==> config.mk <==
export PLATFORM = asap7
export DESIGN_NAME = prm_edge_mask_packer
export DESIGN_NICKNAME = d
export VERILOG_FILES = /design/src/rtl/prm_mask_pkg.sv /design/src/rtl/prm_popcnt.sv /design/src/rtl/prm_edge_mask_packer.sv
export SDC_FILE = /design/constraint.sdc
export NUM_CORES = 1
export LEC_CHECK = 0
export BUFFER_PORTS_ARGS = -buffer_cell BUFx2_ASAP7_75t_R
export CAP_MARGIN = 20
export CORE_MARGIN = 1
export CORE_UTILIZATION = 32
export CORNER = WC
export DETAILED_ROUTE_END_ITERATION = 10
export PLACE_DENSITY = 0.53
export SYNTH_ARGS = -nofsm -noshare
export SYNTH_HDL_FRONTEND = slang
export SYNTH_SLANG_ARGS = --single-unit
==> constraint.sdc <==
# times in ps, capacitances in fF
create_clock -name clk -period 983 [get_ports clk]
set_input_delay 147.45 -clock clk [delete_from_list [all_inputs] [get_ports clk]]
set_output_delay 147.45 -clock clk [all_outputs]
set_load 1 [all_outputs]
==> src/rtl/prm_mask_pkg.sv <==
// Shared types and sizing helpers for the PRM edge-mask packer.
package prm_mask_pkg;

  typedef enum logic {
    IDLE = 1'b0,
    SEND = 1'b1
  } state_e;

  localparam int DEF_N_EDGES = 512;
  localparam int DEF_WORD_W  = 32;

  function automatic int n_words(input int n_edges, input int word_w);
    return (n_edges + word_w - 1) / word_w;
  endfunction

  // Index width never collapses to zero, even for single-word frames.
  function automatic int idx_w(input int nw);
    return (nw > 1) ? $clog2(nw) : 1;
  endfunction

endpackage

==> src/rtl/prm_popcnt.sv <==
// Combinational population count of one output word.
module prm_popcnt #(
  parameter int WORD_W = 32,
  localparam int PC_W  = $clog2(WORD_W + 1)
) (
  input  logic [WORD_W-1:0] i_data,
  output logic [PC_W-1:0]   o_cnt
);

  always_comb begin
    o_cnt = '0;
    for (int i = 0; i < WORD_W; i++) begin
      o_cnt = o_cnt + PC_W'(i_data[i]);
    end
  end

endmodule

==> src/rtl/prm_edge_mask_packer.sv <==
// Captures a full checker edge mask and streams it as WORD_W-wide words.
// Optional blocked-edge counter enabled by defining PRM_MASK_POPCNT_EN.
module prm_edge_mask_packer
  import prm_mask_pkg::*;
#(
  parameter int N_EDGES  = DEF_N_EDGES,
  parameter int WORD_W   = DEF_WORD_W,
  localparam int N_WORDS = n_words(N_EDGES, WORD_W),
  localparam int IDX_W   = idx_w(N_WORDS)
) (
  input  logic               clk,
  input  logic               rst_n,
  input  logic               mask_valid,
  input  logic [N_EDGES-1:0] mask_in,
  output logic               mask_ready,
  input  logic               abort,
  output logic               word_valid,
  output logic [WORD_W-1:0]  word_data,
  output logic [IDX_W-1:0]   word_idx,
  output logic               word_last,
  input  logic               word_ready
`ifdef PRM_MASK_POPCNT_EN
  ,
  output logic [$clog2(N_EDGES+1)-1:0] blocked_cnt,
  output logic                         cnt_valid
`endif
);

  localparam int PAD_W = N_WORDS * WORD_W;

  state_e             r_state;
  state_e             w_state_nxt;
  logic [IDX_W-1:0]   r_idx;
  logic [PAD_W-1:0]   r_mask;
  logic               w_capture;
  logic               w_hs;
  logic               w_last;

  assign w_last    = (r_idx == IDX_W'(N_WORDS - 1));
  assign w_capture = (r_state == IDLE) && mask_valid && !abort;
  assign w_hs      = (r_state == SEND) && word_ready;

  always_ff @(posedge clk or negedge rst_n) begin
    if (!rst_n) begin
      r_state <= IDLE;
    end else begin
      r_state <= w_state_nxt;
    end
  end

  always_comb begin
    w_state_nxt = r_state;
    case (r_state)
      IDLE: if (w_capture) w_state_nxt = SEND;
      SEND: if (abort || (word_ready && w_last)) w_state_nxt = IDLE;
      default: w_state_nxt = IDLE;
    endcase
  end

  // The capture register shifts down one word per handshake, so the current
  // word always sits in the low bits; padding above N_EDGES is zero-filled.
  always_ff @(posedge clk or negedge rst_n) begin
    if (!rst_n) begin
      r_idx  <= '0;
      r_mask <= '0;
    end else if (w_capture) begin
      r_idx  <= '0;
      r_mask <= PAD_W'(mask_in);
    end else if (w_hs && !w_last) begin
      r_idx  <= r_idx + IDX_W'(1);
      r_mask <= r_mask >> WORD_W;
    end
  end

  assign mask_ready = (r_state == IDLE);
  assign word_valid = (r_state == SEND);
  assign word_data  = r_mask[WORD_W-1:0];
  assign word_idx   = r_idx;
  assign word_last  = w_last;

`ifdef PRM_MASK_POPCNT_EN
  localparam int CNT_W = $clog2(N_EDGES + 1);
  localparam int PC_W  = $clog2(WORD_W + 1);

  logic [PC_W-1:0]  w_pc;
  logic [CNT_W-1:0] w_acc_sum;
  logic [CNT_W-1:0] r_acc;
  logic [CNT_W-1:0] r_blocked;
  logic             r_cnt_valid;

  prm_popcnt #(.WORD_W(WORD_W)) u_popcnt (
    .i_data (r_mask[WORD_W-1:0]),
    .o_cnt  (w_pc)
  );

  // Padding bits are zero, so the per-word count never exceeds N_EDGES in total.
  assign w_acc_sum = r_acc + CNT_W'(w_pc);

  always_ff @(posedge clk or negedge rst_n) begin
    if (!rst_n) begin
      r_acc       <= '0;
      r_blocked   <= '0;
      r_cnt_valid <= 1'b0;
    end else begin
      r_cnt_valid <= 1'b0;
      if (w_capture) begin
        r_acc <= '0;
      end else if (w_hs) begin
        r_acc <= w_acc_sum;
      end
      if (w_hs && w_last && !abort) begin
        r_blocked   <= w_acc_sum;
        r_cnt_valid <= 1'b1;
      end
    end
  end

  assign blocked_cnt = r_blocked;
  assign cnt_valid   = r_cnt_valid;
`endif

endmodule

-- Yosys cells after proc, flatten, opt, wreduce, memory -nomap -nowiden
Index checks and enable logic that the tools add are counted.
- output and inout bits: 39
- bits of input ports: 517
- ROM bits: 0
- register bits after elaboration: 517
- memories: 0
- bits in latches: 0
- bits in writable memories: 0
- divide/modulo/power cells: 0
- $lt $le $gt $ge: 0
- $mul: 0
- shift-type cells: 0
- eq/ne operators: 1
- multiplexer cells: 7
- reduce and logical (&&, ||, !) cells: 9
- add/sub/neg operators: 1
- bitwise gates (word level): 1
- operators by type and width (operator ; number):
    $mux 512 ; 2
    $mux 4 ; 2
    $logic_and 1x1->1 ; 5
    $add 4x1->4 const B ; 1
    $eq 4x4->1 const B ; 1
    $logic_not 1->1 ; 2
    $mux 1 ; 2
    $pmux 1 s2 ; 1
    $reduce_bool 2->1 ; 1
    $logic_or 1x1->1 ; 1
    $not 1->1 ; 1

-- Depth between registers and ports, before layout
Gate-level depths: netlist of the first run.
- word-level depth: 5
- depth in mapped cells: 7
- depth with buffers taken out: 3

-- Worst setup path after synthesis of the first run
OpenSTA, ideal clock, no wires.
- path type: register to output
- start: register r_state (netlist: word_valid)
- end: output port word_valid
- stages on the path, launching flop included: 6
- arrival time: 304.3 ps
- setup slack: 531.3 ps
- cells stage by stage: DFFASRHQNx1 BUFx3 INVx1 BUFx6f BUFx3 BUFx3
- RTL lines (what ; RTL line ; source):
    start: declaration ; prm_edge_mask_packer.sv:31 ; state_e r_state;
    start signal: assignment ; prm_edge_mask_packer.sv:47 ; r_state <= w_state_nxt;
    end: declaration ; prm_edge_mask_packer.sv:17 ; output logic word_valid,
No word-level cell between the ends.

-- Worst setup path after layout of the first run
- start: register r_state (netlist: word_valid)
- end: register r_mask[223]
- longest elaborated chain between the ends: 4
- elaborated cells on any way between the ends: 7
- classes of those cells: mux: 1; bitwise: 1; reduce/logical: 5
- ends and longest elaborated chain (what ; RTL line ; source):
    $not 1->1 ; -- ;
    $logic_and 1x1->1 (2 in a row) ; prm_edge_mask_packer.sv:40 ; assign w_capture = (r_state == IDLE) && mask_valid && !abort;
    $mux 512 / $reduce_bool 2->1 (equally long branches) ; -- ;
    end signal: assignment ; prm_edge_mask_packer.sv:68 ; r_mask <= PAD_W'(mask_in);
    end signal: assignment ; prm_edge_mask_packer.sv:71 ; r_mask <= r_mask >> WORD_W;
    end: declaration ; prm_edge_mask_packer.sv:34 ; logic [PAD_W-1:0] r_mask;
Several ways; a longest one is shown, not always the timed one.
A chain may end at the register's enable or synchronous reset.

==> results of run 1 <==
metrics by stage:
stage | hold WS [ps] | power (µW)
final | 25.9 | 1660
after global routing | 15.0 | 1710
after CTS | 16.9 | 1670
after detailed placement | 103 | 1240
after global placement | 103 | 1240
after floorplan | 100 | 1150
where the power goes:
group	leakage (µW)	total [µW]	switching, µW	internal (µW)
Clock	0.306	425	192	232
Combinational	2.73	505	248	254
Sequential	1.37	731	87.7	642
logic make-up after synthesis:
| kind of cell | synth area share |
|---|---|
| other | 0.0000826 |
| buffers and inverters | 0.129 |
| AOI/OAI and AO/OA | 0.399 |
| and+or+nand+nor | 0.101 |
| DFF | 0.370 |
per-layer routing:
metal | share of wire | routed length, µm
M2 | 0.37 | 5930
M3 | 0.51 | 8100
M4 | 0.084 | 1320
M5 | 0.029 | 460
M6 | 0.00032 | 5
M7 | 0 | 0
cell usage in the layout, fill, tap and decap left out:
cell type,count
INVx5,3
OA211x2,1
AOI211x1,1
AND3x2,1
DFFASRHQNx1,517
BUFx5,31
AOI221x1,480
OR3x1,1
INVx2,1
BUFx8,16
TIEHIx1,517
NAND3x2,1
OA31x2,480
INVx3,2
AO21x1,1
INVx1,550
AO31x2,33
BUFx16f,32
OA21x2,2
NOR2x1,1
INVx4,5
OR4x2,1
BUFx2,585
OR4x1,1
BUFx3,31
BUFx10,6
BUFx6f,17
AND4x1,514
NOR3x1,2
OR2x2,1
worst max-delay path: cells and delay by family, from the launching register on:
family | cells | cell delay [ps]
buffers and inverters | 3 | 294
AND/OR/NAND/NOR | 1 | 146
flip-flops | 1 | 102
AO/OA/AOI/OAI | 1 | 51
registers in the layout (all words and copies together) (netlist names):
register	cells
r_mask	512
word_idx	4
word_valid	1
final timing paths:
check,start,to,cells after the start
setup / recovery,word_valid,r_mask[223],5
hold / removal,rst_n,r_mask[368],1
setup reg to reg,word_valid,r_mask[223],5
hold reg to reg,r_mask[493],r_mask[493],2
max in group asynchronous,rst_n,r_mask[87],2
min in group clk,mask_in[214],r_mask[214],3
cell type report:
| cell class | count | area share |
|---|---|---|
| multi-input combinational | 1521 | 0.453 |
| clock buffer | 51 | 0.0235 |
| tap | 376 | 0.0187 |
| timing repair buffer | 667 | 0.0888 |
| inverter | 553 | 0.0415 |
| clock inverter | 8 | 0.00122 |
| tie | 517 | 0.0386 |
| sequential | 517 | 0.335 |
==> results.md, run 1 <==
* Drt drc at 0
* Root buf cell: BUFx8
* Post-Layout Cell Count at ~4200
* Fraction of layout cells with a size suffix above 1 at 0.326
* Yosys Warn Count at 1
* Slew @ Worst Pin at ~300 ps
* Total area of sequential cells at approximately 200 µm²
* Largest driver fanout on the critical path at 42
* CTS sink cnt at 517
* CP Class: register to register
* Synth area leader: DFFASRHQNx1
* Leakage at 4.41 µW
* Async SR Flop Fraction at 1.00
* Routed WL at approximately 16000 µm
* Hold-fix buffers at CTS at 0
* Die X at roughly 43 µm
* First-pass GRT wire length at between 20000 and 25000 µm
* Gate Count Post-Synth at 3071
* Relative slew slack at 0.0735
* Max-Cap Viols at 0
* Grt peak-use layer: M2
* M2 Use GR at 0.234
* FP Rows at 150
* Pwr per Cell Area at between 2000 and 3000 nW/µm²
* Status: finished, final reports clean
* H-Tree Level Count at 2
* Synth area leaders: DFFASRHQNx1 37%, OA31x2 20%, AOI221x1 19%, AND4x1 9.9%, BUFx2 5.7%
* Chip height at 42.7 µm
* Final setup vio count at 0
* CTS resizes at 0
* Max incr delay on CP at around 150 ps
* Final Hold Vio Count at 0
* Worst IR Drop VDD at approximately 1.1 mV
* FILL cells at roughly 7600
* Dpl hpwl at 10900 µm
* Vias/cell at a little under 9
* Avg Synthesized Cell Area at about 0.17 µm²
* Postcts setup bufs at 0
* Clock skew at 12.6 ps
* Slowest CP cell: AND3x2
* Seq/Total Area, Yosys at 0.370
* Hold Crit Class: input pin to async pin
* Achievable clock frequency at ~1500 MHz
* Worst-path clk slew at between 20 and 25 ps
* Most frequent cell after synthesis: INVx1
* M4 usage at 0.0235
* GRT overflow at 0
* Startpoint class of the critical path: register
* Dpl cell area at around 570 µm²
* Main synth FF type: DFFASRHQNx1
* Die ar. at roughly 1800 µm²
* CTS Buffer Depth at 3
* TritonCTS Buffers at 35
* Routed via count at roughly 37000
* Setup TNS at 0 ps
* Setup WS post-layout at approximately 310 ps
* DRT Pass-1 Iters at 4
* Final ANT Viol Nets at 0
* Layout area overhead at 10.6%
* Placement Setup Slack at approximately 330 ps
* Starting density of the core at 0.322
* Final slew viol count at 0
* Total GRT Usage at 0.101
* GR M3 Demand/Resource at 0.213
* Area share of the largest cell type after synthesis at 0.370
* Finished Core Util at 0.356
* Largest net degree at the start of global routing at roughly 110
* Clock Latency Late Sink at around 140 ps
* Per-cell routed wire length at 3.76 µm
* Number of global-route vias before repair at around 34000
* Post-synth top cells: 553 x INVx1, 517 x DFFASRHQNx1, 514 x AND4x1, 480 x AOI221x1, 480 x OA31x2
* Critical Path RT at approximately 1100 ps
* GPL Wtd Cong at about 0.57
* CTS tree: done
* Final Instance Area at between 500 and 600 µm²
* Crit path DAT at 782 ps
* #FFs+latches synth at roughly 520
* N_diodes at 0
* Critical Path Sink Type: register
* Unrepaired setup endpoints after global routing: no
* # placed instances at about 4200
* Crit-path cells: BUFx2 > AND3x2 > BUFx5 > BUFx6f > AOI221x1
* Top Ports at approximately 560
* Synth cell types at 23
* Period utilisation layout at 0.682
* Port Buffer Count at 555
* Min cycle time layout at around 670 ps
* Area occupied by multi-input gates at between 200 and 300 µm²
* DRT iter0 DRCs at around 800
* Core area at ~1600 µm²
* Area of the mapped netlist at about 530 µm²
* Final nets at between 4000 and 5000
* Reg-to-reg slack, setup at 313 ps
No activity file was read; power rests on OpenSTA's default activity.
==> run 2: changes to the inputs <==
==> constraint.sdc (replaced) <==
# times in ps, capacitances in fF
create_clock -name clk -period 670 [get_ports clk]
set_input_delay 100.5 -clock clk [delete_from_list [all_inputs] [get_ports clk]]
set_output_delay 100.5 -clock clk [all_outputs]
set_load 1 [all_outputs]
==> run 2 against run 1 <==
Effect of this change:
- critical path type is now register to output pin
- power rose by 49%
- the run now ends with max-slew violations unresolved
- largest cell class unchanged
- largest power group unchanged
- highest routed layer unchanged
- register-to-register slack worse by 200 ps
- critical path depth is 1 lower
==> results.md, run 2 (synthesized netlist as in run 1, its figures left out) <==
* Crit path DAT at 500 ps (-281 ps)
* Slowest CP cell: DFFASRHQNx1
* Die X at 42.7 µm (unchanged)
* CP delay by family, top: buffers and inverters
* Total area of sequential cells at 196 µm² (unchanged)
* Largest driver fanout on the critical path at 34 (-19%)
* Status: finished with violations
* Largest net degree at the start of global routing at 97 (-7.6%)
* Min cycle time layout at roughly 600 ps
* Dpl hpwl at 11000 µm (+1.4%)
* Starting density of the core at 0.322 (unchanged)
* Critical Path Source: word_idx[0]
* Unrepaired setup endpoints after global routing: no
* Total GRT Usage at 0.104 (+0.00308)
* Die ar. at 1820 µm² (unchanged)
* Max reg flops at 512 (unchanged)
* Layout area overhead at 17.6%
* Drt drc at 0 (unchanged)
* Vias/cell at 8.44 (-5.0%)
* GRT overflow at 0 (unchanged)
* Period utilisation layout at 0.897
* CTS tree: done
* Top Ports at 556 (unchanged)
* Routed WL at 16300 µm (+3.3%)
* Clock skew at 14.3 ps (+1.77 ps)
* Max incr delay on CP at 117 ps (-29 ps)
* Worst-path clk slew at 23 ps (about the same)
* Root buf cell: BUFx8
* Crit-path cells: OR4x2 > BUFx6f > INVx1 > BUFx2
* Final slew viol count at 43 (+43)
* FP Rows at 150 (unchanged)
* Hold Crit Depth at 3
* R2R Path End: r_mask[162]
* Setup TNS at 0 ps (unchanged)
* H-Tree Level Count at 2 (unchanged)
* Most common cell after layout, fill and taps aside: BUFx2
* Reg2Reg Depth at 5 (unchanged)
* Final ANT Viol Nets at 0 (unchanged)
* Area occupied by multi-input gates at 265 µm² (unchanged)
* Achievable clock frequency at ~1700 MHz
* Core area at 1640 µm² (unchanged)
* TritonCTS Buffers at 36 (+2.9%)
* Relative slew slack at -0.0356 (-0.109)
* CTS resizes at 0 (unchanged)
* Worst IR Drop VDD at 1.76 mV (+60%)
* GPL Wtd Cong at 0.567 (+0.34%)
* Per-cell routed wire length at 3.47 µm (-7.8%)
* Failing checks: max-slew violations
* Port Buffer Count at 555 (unchanged)
* R2R Path Start: word_idx[0]
* # placed instances at 4173 (+0.53%)
* N_diodes at 0 (unchanged)
* CTS Buffer Depth at 3 (unchanged)
* Fraction of layout cells with a size suffix above 1 at 0.405 (+0.0787)
* Number of global-route vias before repair at 36143 (+6.8%)
* First-pass GRT wire length at 23400 µm (+3.7%)
* Final Instance Area at 622 µm² (+6.4%)
* Startpoint class of the critical path: register
* Routed via count at 39790 (+6.4%)
* Clock Latency Late Sink at 138 ps (+2 ps)
* Dpl cell area at 572 µm² (+0.31%)
* Pwr per Cell Area at 3960 nW/µm² (+40%)
* Reg-to-reg slack, setup at 108 ps (-205 ps)
* Slew @ Worst Pin at 331 ps (+34.9 ps)
* Leakage at 4.89 µW (+11%)
* Hold Crit Class: input pin to register
* Critical Path RT at 570 ps (-525 ps)
* Worst hold path endpoint: r_mask[461]
* Final setup vio count at 0 (unchanged)
* Post-Layout Cell Count at 4717 (+12%)
* Chip height at 42.7 µm (unchanged)
* Critical Path Sink Type: output pin
* Buf/Inv on CP at 3 (unchanged)
* CTS sink cnt at 517 (unchanged)
* Critical hold path startpoint: mask_in[461]
* DRT Pass-1 Iters at 5 (+1)
* Most frequent cells in the layout: 1106 x BUFx2, 550 x INVx1, 517 x DFFASRHQNx1, 517 x TIEHIx1, 514 x AND4x1
* DRT iter0 DRCs at 894 (+12%)
* CP Class: register to output pin
* FILL cells at 7445 (-1.8%)
* Max-Cap Viols at 0 (unchanged)
* Final Hold Vio Count at 0 (unchanged)
* Postcts setup bufs at 0 (unchanged)
* Final nets at 4835 (+12%)
* Largest Register: r_mask
==> run 2: changes by cell type in the layout (fill, tap and decap cells not counted), sizes merged <==
| cell | before | now |
|---|---|---|
| CKINVDC | 0 | 3 |
| INV | 561 | 562 |
| BUF | 718 | 1221 |
==> run 2: worst reg2reg max path: stages (launching register included) <==
cell	delay [ps]
DFFASRHQNx1	117
OR4x2	106
BUFx6f	62
BUFx6f	82
AND4x1	127
AOI221x1	24
==> run 2: cell type report <==
class,count,share of cell area
multi-input combinational,1521,0.426
tap,376,0.0176
tie,517,0.0363
sequential,517,0.315
clock inverter,12,0.00281
timing repair buffer,1172,0.143
inverter,553,0.0390
clock buffer,49,0.0208
==> run 2: metrics by stage <==
stage	setup slack, ps	hold slack [ps]	utilization	total power, µW
floorplan	233	72.3	-	1680
global placement	134	104	0.348	1820
detailed placement	131	103	0.348	1830
CTS	55.9	0.151	0.378	2470
global route	43.1	0.0715	0.378	2550
finish	69.1	8.53	0.378	2470
==> run 2: per-layer routing <==
| layer | up-vias | GRT usage | routed length, µm |
|---|---|---|---|
| M3 | 2234 | 0.222 | 8440 |
| M4 | 427 | 0.0196 | 1280 |
| M1 | 13687 | - | - |
| M6 | 0 | 0 | 2 |
| M7 | - | 0 | 0 |
| M2 | 23438 | 0.243 | 6140 |
| M5 | 4 | 0.0183 | 477 |
==> run 2: where the power goes <==
group / internal [µW] / total [µW] / switching, µW
combinational: 402 / 779 / 374
clock: 324 / 611 / 287
sequential: 941 / 1080 / 134
==> run 2: repair_timing <==
action                                 CTS  global route
hold buffers                           480             3
endpoints found under the hold margin  507             3
setup endpoints to repair                0             0
==> run 2: worst max path at each step <==
| stage | endpoint | slack [ps] | cells after the start |
|---|---|---|---|
| after floorplan | r_mask[484] | 233 | 6 |
| after global placement | r_mask[489] | 134 | 5 |
| after detailed placement | r_mask[489] | 131 | 5 |
| after CTS | word_last | 56 | 4 |
| after global routing | word_last | 43 | 4 |
| final | word_last | 69 | 4 |
